===== src/rtl/temp_range_ctrl.sv =====
// temp_range_ctrl
//   Turns the three debounced push-button levels into single-cycle command
//   pulses for the 4-bit temperature range register. It provides press-and-hold
//   auto-repeat and a load > up > down priority. Any button conflict locks the
//   sequencer out until every button is released. Pulses are suppressed at
//   MIN_VAL/MAX_VAL, so the register never wraps.
//
//   Ports
//     clk, rst             clock; synchronous active-high reset
//     btn_up/down/load     synchronized, debounced button levels
//     cur_temp [W]         value fed back from the range register
//     cmd_up/down/load     registered 1-cycle command pulses
//     busy                 high whenever the sequencer is not idle
//     at_max / at_min      combinational limit flags on cur_temp
module temp_range_ctrl #(
  parameter int W          = 4,
  parameter int MAX_VAL    = 15,
  parameter int MIN_VAL    = 0,
  parameter int HOLD_CYC   = 1000,
  parameter int REPEAT_CYC = 250
) (
  input  logic         clk,
  input  logic         rst,
  input  logic         btn_up,
  input  logic         btn_down,
  input  logic         btn_load,
  input  logic [W-1:0] cur_temp,
  output logic         cmd_up,
  output logic         cmd_down,
  output logic         cmd_load,
  output logic         busy,
  output logic         at_max,
  output logic         at_min
);

  localparam int CNT_TOP = (HOLD_CYC > REPEAT_CYC) ? HOLD_CYC : REPEAT_CYC;
  localparam int CW      = (CNT_TOP > 2) ? $clog2(CNT_TOP) : 1;

  localparam logic [CW-1:0] HOLD_LAST = CW'(HOLD_CYC - 1);
  localparam logic [CW-1:0] REP_LAST  = CW'(REPEAT_CYC - 1);
  localparam logic [W-1:0]  MAX_L     = W'(MAX_VAL);
  localparam logic [W-1:0]  MIN_L     = W'(MIN_VAL);

  typedef enum logic [1:0] {IDLE, HOLD, REPEAT, WAIT_REL} state_t;

  state_t        state, state_nxt;
  logic [CW-1:0] cnt, cnt_nxt;
  logic          dir_up, dir_up_nxt;
  logic          req_up, req_down, req_load;
  logic          cmd_up_nxt, cmd_down_nxt, cmd_load_nxt;
  logic          dir_btn, other_btn;

  // State register and registered command pulses
  always_ff @(posedge clk) begin
    if (rst) begin
      state    <= IDLE;
      cnt      <= '0;
      dir_up   <= 1'b0;
      cmd_up   <= 1'b0;
      cmd_down <= 1'b0;
      cmd_load <= 1'b0;
    end else begin
      state    <= state_nxt;
      cnt      <= cnt_nxt;
      dir_up   <= dir_up_nxt;
      cmd_up   <= cmd_up_nxt;
      cmd_down <= cmd_down_nxt;
      cmd_load <= cmd_load_nxt;
    end
  end

  // Next-state logic. It raises raw pulse requests, which are saturation-gated later.
  always_comb begin
    state_nxt  = state;
    cnt_nxt    = cnt;
    dir_up_nxt = dir_up;
    req_up     = 1'b0;
    req_down   = 1'b0;
    req_load   = 1'b0;
    dir_btn    = dir_up ? btn_up : btn_down;
    other_btn  = btn_load | (dir_up ? btn_down : btn_up);

    unique case (state)
      IDLE: begin
        if (btn_load) begin
          req_load  = 1'b1;
          state_nxt = WAIT_REL;
        end else if (btn_up && btn_down) begin
          state_nxt = WAIT_REL;
        end else if (btn_up) begin
          req_up     = 1'b1;
          dir_up_nxt = 1'b1;
          state_nxt  = HOLD;
        end else if (btn_down) begin
          req_down   = 1'b1;
          dir_up_nxt = 1'b0;
          state_nxt  = HOLD;
        end
      end
      HOLD, REPEAT: begin
        if (other_btn) begin
          state_nxt = WAIT_REL;
        end else if (!dir_btn) begin
          state_nxt = IDLE;
        end else if (cnt == ((state == HOLD) ? HOLD_LAST : REP_LAST)) begin
          req_up    = dir_up;
          req_down  = !dir_up;
          state_nxt = REPEAT;
          cnt_nxt   = '0;
        end else begin
          cnt_nxt = cnt + 1'b1;
        end
      end
      WAIT_REL: begin
        if (!btn_up && !btn_down && !btn_load)
          state_nxt = IDLE;
      end
      default: state_nxt = IDLE;
    endcase

    if (state_nxt != state)
      cnt_nxt = '0;
  end

  // Outputs. Saturated requests are dropped, and the state keeps running so a held
  // button resumes once cur_temp moves off the limit.
  always_comb begin
    at_max       = (cur_temp == MAX_L);
    at_min       = (cur_temp == MIN_L);
    busy         = (state != IDLE);
    cmd_up_nxt   = req_up   && !at_max;
    cmd_down_nxt = req_down && !at_min;
    cmd_load_nxt = req_load;
  end

endmodule


===== config.mk =====
export PLATFORM = asap7
export DESIGN_NAME = temp_range_ctrl
export DESIGN_NICKNAME = d
export VERILOG_FILES = /design/src/rtl/temp_range_ctrl.sv
export SDC_FILE = /design/constraint.sdc
export NUM_CORES = 1
export LEC_CHECK = 0
export BUFFER_PORTS_ARGS = -buffer_cell BUFx2_ASAP7_75t_R
export CAP_MARGIN = 10
export CORE_ASPECT_RATIO = 1.2
export CORE_MARGIN = 2
export CORE_UTILIZATION = 52
export CORNER = TC
export CTS_CLUSTER_DIAMETER = 20
export DETAILED_ROUTE_END_ITERATION = 6
export PLACE_DENSITY = 0.81
export SLEW_MARGIN = 0
export SYNTH_ARGS = -nofsm -noshare
export SYNTH_HDL_FRONTEND = slang
export SYNTH_SLANG_ARGS = --single-unit

===== constraint.sdc =====
# times in ps, capacitances in fF
create_clock -name clk -period 282 [get_ports clk]
set_input_delay 28.2 -clock clk [delete_from_list [all_inputs] [get_ports clk]]
set_output_delay 28.2 -clock clk [all_outputs]
set_load 0.5 [all_outputs]

# Word level (Yosys, flattened, before mapping)
# Index checks and enable logic that the tools add are counted.
[word_totals]
ff_bits = 16
inputBits = 9
out_inout_bits = 6
elab_cells = 69
[classes]
addsub = 1
n_eq_ne = 6
muxes = 31
bitwise_logic = 5
n_reduce_logical = 20
[ops]
columns = ["cell", "n"]
rows = [
  ["$mux W10", 2],
  ["$mux W1", 18],
  ["$mux W2", 8],
  ["$add A10 B1 Y10 const B", 1],
  ["$eq A10 B10 Y1", 1],
  ["$logic_not A1 Y1", 6],
  ["$pmux W2 S3", 1],
  ["$reduce_or A2 Y1", 3],
  ["$logic_and A1 B1 Y1", 5],
  ["$eq A2 B2 Y1 const B", 2],
  ["$eq A4 B4 Y1 const B", 1],
  ["$logic_not A4 Y1", 1],
  ["$not A1 Y1", 4],
  ["$pmux W1 S2", 2],
  ["$reduce_and A4 Y1", 1],
  ["$reduce_bool A2 Y1", 2],
  ["$reduce_and A3 Y1", 1],
  ["$eq A2 B1 Y1 const B", 1],
  ["$logic_not A2 Y1", 1],
  ["$ne A2 B2 Y1", 1],
  ["$or A1 B1 Y1", 1],
]

# Depth between registers and ports, before layout
# Gate-level depths: netlist of run 1.
[depth]
depth_word = 9
mapped_depth = 8
ltp_nobuf = 6

# Least setup slack after synthesis of run 1
# No wires, ideal clock.
[synth_path]
path_type = "register to register"
from = "reg state[1]"
to = "reg cnt[9]"
setup_ps = 20.1
arrival_ps = 276.3
required_time_ps = 261.9
path_slack_ps = -14.4
path_stages_with_launch = 8
path_buffers = 1
synth_period_minus_slack_ps = 296.4
path_cell_list = "DFFHQNx1 > BUFx6f > XNOR2x1 > OR2x2 > AO211x2 > OR5x1 > XOR2x2 > AND3x2"
[synth_via]
elab_chain_len = 9
elab_cells_between_ends = 20
cone_classes = "5 x eq/ne; 11 x mux; 4 x reduce/logical"
[synth_rtl]
columns = ["element", "line", "rtl"]
rows = [
  ["from (decl)", "46", "state_t state, state_nxt;"],
  ["from (signal assigned)", "63", "state <= state_nxt;"],
  ["$eq A2 B1 Y1", "83, 105", ""],
  ["$mux W10", "105", "end else if (cnt == ((state == HOLD) ? HOLD_LAST : REP_LAST)) begin"],
  ["$eq A10 B10 Y1", "105", ""],
  ["$mux W2", "105", ""],
  ["$mux W2", "103", "end else if (!dir_btn) begin"],
  ["$mux W2", "101", "if (other_btn) begin"],
  ["$pmux W2 S3", "83", "unique case (state)"],
  ["$ne A2 B2 Y1", "121", "if (state_nxt != state)"],
  ["$reduce_or A2 Y1 (no line)", "--", ""],
  ["to (signal assigned)", "64", "cnt <= cnt_nxt;"],
  ["to (decl)", "47", "logic [CW-1:0] cnt, cnt_nxt;"],
]
# Parallel ways exist; a longest one is shown, timed or not.
# A chain may end at the register's enable or synchronous reset.

# Worst setup path in the final report of run 1
# Ends and elaborated chain as after synthesis.

==> out/qor.csv, run 1 <==
metric,value,unit
wl_m2,119,um
antenna_left,0,
slowest_stage,DFFHQNx1,
dieHeight,10.1,um
numCtsBuffers,3,
core,29.8,um^2
hp-start,rst,
final_common_cell,BUFx3,
first_pass_iters,2,
hold_class,in2reg,
post-route-min-period,279,ps
reg2reg_from,state[1],
netlist_instances,129,
mostFrequentLayoutCells,"BUFx3, BUFx2, DFFHQNx1",
fill_cells,145,
async_flop_share,0,
synth_top_area_frac,0.287,
num_vias,1340,
clk_pin_slew,28,ps
setup-violations-final,0,
drv_cap,0,
critPathLaunchType,register,
slew_headroom,0.843,
irDropWorstVdd,0.00415,V
path_class,reg2reg,
rsz0062_at_grt,yes,
dp_hpwl,268,um
final_max_slew_viol_count,0,
layout-drive-gt1-share,0.541,
m3_length,191,um
grt_pass1_wl,558,um
yosys.area.top_type,DFFHQNx1,
htree_levels,1,
synth_nets,138,
worst_slew_pin_slew,50.1,ps
die_area,92.2,um^2
via_per_inst,6.20,
synth_seq_cells,16,
skew,3.75,ps
setup_tns,0,ps
fin_crit_sh,0.991,
critPathRequiredTime,315,ps
setup_slack,2.50,ps
routabilityCongestion,0.500,
wl_per_cell,1.63,um
yosys.cell_types.count,33,
nets,182,
drc,0,
row_count,22,
yosysSeqAreaShare,0.287,
clock_latency,44,ps
drt_iter0_drc,19,
fp.dieW,9.11,um
cts_tree,built,
yosysWarnings,1,
syn_to_final_growth,28.9,%
timing.final.hold_violations,0,
power.total,0.149,mW
antennaDiodeCount,0,
clk_path_buf_depth,2,
syn_area,16.3,um^2
wl_m4,30,um
powerDensity,7110,nW/um^2
drt-total-wl,352,um
arrival,312,ps
initial_utilization,0.545,
cts_root_buf,BUFx2,
placed_cell_area,19.9,um^2
grt_max_degree,11,
synthTopCellsByArea,"DFFHQNx1, XOR2x2, AND3x2, NOR2x1, OA21x2",
pre_cts_ws,-15.5,ps
crit_start,state[1],
ys.flop_type,DFFHQNx1,
pin_count,15,
synth.avg_cell_area,0.126,um^2
portBuffers,14,
fin_area,21.0,um^2
cts_sinks,16,
slowest_delay,64,ps
grt_usage,0.0467,
cp-end-kind,register,
fmax,3580,MHz
critical_path.max_fanout,7,
status,completed,
overflow,0,
crit_chain,"BUFx3, INVx2, OA211x2, BUFx3, OA211x2, OAI21x1, OA21x2, AND3x2",
grt_pass1_vias,1253,
leakage,20.5,nW
-- where the power goes --
group | internal, mW | switching (mW)
combinational | 0.0205 | 0.0202
clock | 0.0174 | 0.0214
sequential | 0.0685 | 0.00110
-- final cells by class --
| type | instances | area (um^2) | share of cell area |
|---|---|---|---|
| multi-input combinational | 93 | 10.2 | 0.486 |
| sequential | 16 | 4.67 | 0.222 |
| timing repair buffer | 45 | 3.83 | 0.183 |
| tap | 44 | 1.28 | 0.0612 |
| inverter | 14 | 0.656 | 0.0313 |
| clock buffer | 4 | 0.335 | 0.0160 |
-- worst paths after layout --
path,endpoint,cells past startpoint,slack (ps)
hold / removal,dir_up,3,15
hold reg to reg,cnt[7],2,86
setup / recovery,cnt[9],8,3
setup reg to reg,cnt[9],8,3
-- worst max-delay path, delay by kind of cell, from the launching register on --
kind / cells / cell delay [ps]
AND/OR/NAND/NOR: 1 / 31
buffers and inverters: 3 / 58
AO/OA/AOI/OAI: 4 / 114
flip-flops: 1 / 64
-- layer usage --
| metal | GRT usage | part of all wire | up-vias |
|---|---|---|---|
| M1 | - | - | 541 |
| M2 | 0.0922 | 0.34 | 717 |
| M3 | 0.102 | 0.54 | 75 |
| M4 | 0.0137 | 0.085 | 7 |
| M5 | 0.0162 | 0.028 | 0 |
| M6 | 0 | 0 | 0 |
| M7 | 0 | 0 | - |
-- sequential cells by signal, indices dropped and copies added (netlist names) --
register,cells
cnt,10
state,2
cmd_down,1
cmd_load,1
cmd_up,1
dir_up,1
-- cells in the mapped netlist, types with 4 or more instances --
cell      instances
AND3x2            8
AND3x1            5
OR2x2             4
AO21x1            5
OA211x2           5
INVx1            12
BUFx6f            4
OR3x1             7
NOR2x1            9
AND4x1            5
OR4x1             4
NAND2x1           5
OAI21x1           4
OA21x2            6
XOR2x2            6
DFFHQNx1         16
-- repair_timing --
item | in CTS | in global routing
pin swaps | 0 | 8
setup endpoints to repair | 10 | 9
hold buffers | 1 | 0
hold endpoints to repair | 2 | 0
gates resized for setup | 1 | 4
setup buffers | 3 | 3
gates cloned | 0 | 1
-- per-stage QoR --
| step | util | cells | hold slack, ps |
|---|---|---|---|
| 5_1_grt | 0.703 | 216 | 15.1 |
| 2_1_floorplan | - | 129 | 25.4 |
| 3_3_place_gp | 0.666 | 204 | 51.1 |
| 4_1_cts | 0.689 | 212 | 13.9 |
| 3_5_place_dp | 0.666 | 204 | 51.3 |
| 6_report | 0.703 | 216 | 15.3 |
-- logic make-up (layout without fill, tap and decap cells) --
| family | Yosys count | count (layout) | share of synthesized area |
|---|---|---|---|
| and+or+nand+nor | 58 | 58 | 0.357 |
| AOI/OAI and AO/OA | 26 | 27 | 0.184 |
| buffers and inverters | 21 | 63 | 0.0932 |
| xor gates and xnor gates | 8 | 8 | 0.0797 |
| DFF | 16 | 16 | 0.287 |
(Power assumes the default switching activity.)
==> run 2, diff against run 1 <==
- CORE_UTILIZATION: 52 -> 25
- PLACE_DENSITY: 0.81 -> 0.48
==> run 2 against run 1 <==
Clock skew fell by 0.41 ps. Sequential power is 1% higher. Via count increased by 0.30%. First-iteration DRC count increased by 84%. Non-clock buffer count grew 8. Global-route usage is 1.6 points lower.
==> out/qor.csv, run 2 (same netlist as run 1, synthesis figures left out) <==
metric,value,unit,change
clk_pin_slew,31,ps,+3 ps
critPathLaunchType,register,,
multi_input_area,10.1,um^2,-1.0%
num_vias,1344,,+0.30%
grt_pass1_vias,1273,,+1.6%
grt_pass1_wl,581,um,+4.1%
slowest_delay,70,ps,+6 ps
row_count,32,,+45%
rrSetupSlack,1,ps,about the same
slew_headroom,0.837,,-0.00591
nets,189,,+3.8%
layout-drive-gt1-share,0.553,,+0.0124
clk_path_buf_depth,2,,unchanged
cts_tree,built,,
hp-start,rst,,
portBuffers,14,,unchanged
crit_chain,"XNOR2x1, OR2x2, AO211x2, OR5x1, XOR2x2, AND3x2",,
drt-total-wl,361,um,+2.6%
slowest_stage,DFFHQNx1,,
grt_max_degree,11,,unchanged
drc,0,,unchanged
wl_m2,141,um,+18%
fp.dieW,11.4,um,+25%
wl_per_cell,1.49,um,-8.8%
wl_m4,31,um,+3.3%
cts_root_buf,BUFx2,,
core,63.0,um^2,+110%
first_pass_iters,2,,unchanged
cts_sinks,16,,unchanged
critical_path.max_fanout,7,,unchanged
min_to,dir_up,,
fin_crit_sh,0.996,,+0.00459
final_common_cell,BUFx3,,
htree_levels,1,,unchanged
regArea,4.67,um^2,unchanged
rsz0062_at_grt,yes,,
mostFrequentLayoutCells,"BUFx3, BUFx2, DFFHQNx1",,
powerDensity,6840,nW/um^2,-3.8%
clock_latency,45,ps,about the same
dieHeight,12.8,um,+27%
fmax,3560,MHz,-0.46%
leakage,21.5,nW,+4.7%
reg2reg_from,state[0],,
drv_cap,0,,unchanged
final_max_slew_viol_count,0,,unchanged
whs,14.2,ps,-1.12 ps
post-route-min-period,281,ps,+1.29 ps
antenna_left,0,,unchanged
numCtsBuffers,3,,unchanged
cp-end-kind,register,,
instances_no_fill,243,,+13%
dp_hpwl,294,um,+9.5%
skew,3.35,ps,-0.408 ps
holdPathStages,3,,unchanged
initial_utilization,0.258,,-0.287
routed.top_layer,M5,,
drt_iter0_drc,35,,+16
via_per_inst,5.53,,-11%
grt_usage,0.0305,,-0.0162
die_area,146,um^2,+58%
syn_to_final_growth,35.8,%,
timing.final.hold_violations,0,,unchanged
m3_length,187,um,-2.1%
reg2reg_to,cnt[9],,
setup-violations-final,0,,unchanged
arrival,316,ps,+4 ps
regMostFlops,cnt,,
pin_count,15,,unchanged
r2r.worst_path.cells,6,,-2
critPathRequiredTime,317,ps,+2 ps
largest_reg_flops,10,,unchanged
routabilityCongestion,0.539,,+7.9%
overflow,0,,unchanged
dp_cells,233,,+14%
antennaDiodeCount,0,,unchanged
hold_class,in2reg,,
status,completed,,
reg_top3,"cnt x10, state x2",,
path_class,reg2reg,,
worst_slew_pin_slew,52.0,ps,+1.89 ps
fill_cells,332,,+130%
irDropWorstVdd,0.00227,V,-45%
run 2: cell types whose count changed in the layout (fill, tap and decap cells not counted), sizes merged:
| cell | previous run | this run |
|---|---|---|
| AO21 | 7 | 6 |
| BUF | 49 | 57 |
run 2: metal layers:
metal / GRT usage / vias up
M4: 0.0203 / 3
M5: 0.00252 / 0
M6: 0 / 0
M3: 0.0662 / 48
M1: - / 553
M7: 0 / -
M2: 0.0580 / 740
run 2: worst max-delay path by stage:
stage,start,endpoint,slack [ps],cells after the start
2_1_floorplan,state[1],cnt[7],-9,7
3_3_place_gp,state[0],cnt[7],-4,6
3_5_place_dp,state[0],cnt[7],-7,6
4_1_cts,cnt[2],cnt[0],0.4,7
5_1_grt,state[1],cnt[9],-8,6
6_report,state[0],cnt[9],1,6
run 2: cell type report:
class | count | area share
clock buffers | 4 | 0.0152
inverters | 14 | 0.0290
multi-input cells | 92 | 0.457
flip-flops and latches | 16 | 0.211
well taps | 64 | 0.0845
repair buffers | 53 | 0.203
run 2: what timing repair did:
item                                   in CTS  in global routing
setup endpoints to repair                   6                 10
gates cloned                                0                  1
setup buffers                               4                  1
hold buffers                                1                  0
pin swaps                                   4                  6
gates resized for setup                     0                  2
endpoints found under the hold margin       2                  0
run 2: through the flow:
step / util / instance area [um^2] / worst slack (ps) / power, mW / setup TNS (ps)
2_1_floorplan: - / 16.3 / -9.29 / 0.0992 / -24.4
3_3_place_gp: 0.337 / 21.2 / -4.43 / 0.111 / -19.3
3_5_place_dp: 0.337 / 21.2 / -7.25 / 0.111 / -24.5
4_1_cts: 0.348 / 21.9 / 0.388 / 0.151 / 0
5_1_grt: 0.351 / 22.1 / -8.24 / 0.156 / -45.4
6_report: 0.351 / 22.1 / 1.21 / 0.151 / 0
run 2: power by group:
part / switching (mW) / internal, mW / leakage (nW)
Clock: 0.0237 / 0.0175 / 0.341
Combinational: 0.0190 / 0.0207 / 17.6
Sequential: 0.00177 / 0.0685 / 3.53
run 2: worst max-delay path: cells and delay by family (launching register included):
family	cells	cell delay [ps]
simple gates	3	99
flops	1	70
xor+xnor	2	70
compound gates	1	32
==> run 3, diff against run 2 <==
- clock period: 282 -> 228 ps (I/O delays scaled with it)
==> run 3 against run 2 <==
The run now ends with negative setup slack unresolved. Critical path depth unchanged. Wire length rose by 2.8%. Clock skew up 0.77 ps. Global-route usage up 0.22 points. Sequential cell count unchanged. Fmax down 0.89%. Clock-buffer cell count is the same. Via count is 1.6% higher.
==> out/qor.csv, run 3 (same netlist as run 1, synthesis figures left out) <==
metric,value,unit,change
status,"finished, violations left",,
violations,negative setup slack,,
crit_chain,"XNOR2x1, OR2x2, AO211x2, OR5x1, XOR2x2, AND3x2",,
antenna_left,0,,unchanged
row_count,32,,unchanged
drv_cap,0,,unchanged
grt_pass1_wl,611,um,+5.2%
crit_start,state[1],,
antennaDiodeCount,0,,unchanged
r2r.worst_path.cells,6,,unchanged
reg2reg_from,state[1],,
syn_to_final_growth,43.9,%,
instances_no_fill,256,,+5.3%
fp.dieW,11.4,um,unchanged
initial_utilization,0.258,,unchanged
nets,202,,+6.9%
reg2reg_to,cnt[7],,
slowest_stage,DFFHQNx2,,
drc,0,,unchanged
die_area,146,um^2,unchanged
num_vias,1365,,+1.6%
overflow,0,,unchanged
critPathLaunchType,register,,
pre_cts_ws,-68.4,ps,-61.1 ps
arrival,317,ps,+2 ps
post-route-min-period,283,ps,+2.51 ps
htree_levels,1,,unchanged
worst_slew_pin_slew,47.0,ps,-4.97 ps
regMostFlops,cnt,,
reg_top3,"cnt x10, state x2",,
critical_path.max_fanout,7,,unchanged
largest_reg_flops,10,,unchanged
grt_pass1_vias,1364,,+7.1%
whs,7.10,ps,-7.07 ps
hold_class,in2reg,,
cp-endpoint,cnt[7],,
grt_usage,0.0327,,+0.00222
fin_crit_sh,1.24,,+0.247
clockPowerShare,0.262,,-0.010
seqPwrFrac,0.452,,-0.013
path_class,reg2reg,,
drt_iter0_drc,12,,-66%
grt_max_degree,10,,-1
rsz0062_at_grt,yes,,
rrSetupSlack,-55,ps,-57 ps
mostFrequentLayoutCells,"BUFx3, BUFx2, DFFHQNx1",,
cts_sinks,16,,unchanged
skew,4.12,ps,+0.774 ps
clock_latency,46,ps,about the same
via_per_inst,5.33,,-3.6%
fin_area,23.4,um^2,+6.0%
switchingPower,0.0564,mW,+27%
pin_count,15,,unchanged
dieHeight,12.8,um,unchanged
final_common_cell,BUFx3,,
cts_tree,built,,
final_max_slew_viol_count,0,,unchanged
irDropWorstVdd,0.00162,V,-29%
drt-total-wl,371,um,+2.8%
p_sw_frac,0.292,,-0.00195
fmax,3530,MHz,-0.89%
critPathRequiredTime,262,ps,-55 ps
utilization,0.372,,+0.0211
dp_hpwl,302,um,+2.8%
cp-end-kind,register,,
clk_pin_slew,32,ps,about the same
numCtsBuffers,3,,unchanged
layout-drive-gt1-share,0.594,,+0.0407
setup_tns,-572,ps,-572 ps
setup-violations-final,14,,+14
clk_path_buf_depth,2,,unchanged
slowest_delay,76,ps,+6 ps
core,63.0,um^2,unchanged
first_pass_iters,3,,+1
power.internal,0.136,mW,+28%
cts_root_buf,BUFx2,,
placed_cell_area,22.1,um^2,+4.1%
dp_cells,243,,+4.3%
routabilityCongestion,0.558,,+3.6%
powerDensity,8240,nW/um^2,+20%
power.total,0.193,mW,+28%
combPwrFrac,0.286,,+0.023
slew_headroom,0.853,,+0.0155
leakage,23.8,nW,+11%
timing.final.hold_violations,0,,unchanged
portBuffers,14,,unchanged
setup_slack,-55.3,ps,-56.5 ps
wl_per_cell,1.45,um,-2.4%
-- run 3: changes by cell type in the layout (fill, tap and decap cells not counted) --
| cell | delta |
|---|---|
| BUFx3 | +12 |
| DFFHQNx2 | +1 |
| DFFHQNx1 | -1 |
| AND2x2 | -1 |
| NAND2x2 | +1 |
| AND2x4 | +1 |
| NAND2x1 | -1 |
| BUFx6f | +1 |
-- run 3: how the worst min path moves through the flow --
| stage | startpoint | to | slack [ps] | depth (start not counted) |
|---|---|---|---|---|
| detailed placement | rst | state[0] | 48 | 2 |
| floorplan | rst | dir_up | 20 | 1 |
| global placement | rst | dir_up | 47 | 2 |
| CTS | rst | state[0] | 7 | 3 |
| finish | rst | state[0] | 7 | 3 |
| global route | rst | state[0] | 7 | 3 |
-- run 3: area by class of cell --
| class | instances | area [um^2] |
|---|---|---|
| clock buffers | 4 | 0.335 |
| fillers | 326 | 39.6 |
| inverters | 14 | 0.642 |
| multi-input cells | 92 | 10.2 |
| flip-flops and latches | 16 | 4.68 |
| well taps | 64 | 1.87 |
| repair buffers | 66 | 5.67 |
-- run 3: routing by layer --
metal / GRT usage / routed length [um] / vias up / part of all wire
M7: 0 / 0 / - / 0
M6: 0 / 0 / 0 / 0
M5: 0.00727 / 5 / 0 / 0.013
M4: 0.0161 / 25 / 10 / 0.067
M3: 0.0731 / 196 / 40 / 0.53
M2: 0.0609 / 143 / 735 / 0.39
M1: - / - / 580 / -
-- run 3: critical path, delay by kind of cell (launching register included) --
family	cells	cell delay, ps
AND/OR/NAND/NOR	3	97
flip-flops	1	76
XOR/XNOR	2	67
AO/OA/AOI/OAI	1	31
-- run 3: power by group through the flow --
stage | Combinational (mW) | Clock [mW] | Sequential (mW)
after floorplan | 0.0333 | 0 | 0.0894
after global placement | 0.0498 | 0 | 0.0910
after detailed placement | 0.0502 | 0 | 0.0911
after CTS | 0.0547 | 0.0510 | 0.0872
after global routing | 0.0579 | 0.0540 | 0.0873
final | 0.0552 | 0.0505 | 0.0872
-- run 3: what timing repair did --
action	in CTS	in global routing
gates cloned	1	0
resized for setup	4	3
pin swaps	16	4
hold buffers	1	0
setup endpoints to repair	15	15
setup buffers	7	4
endpoints found under the hold margin	2	0
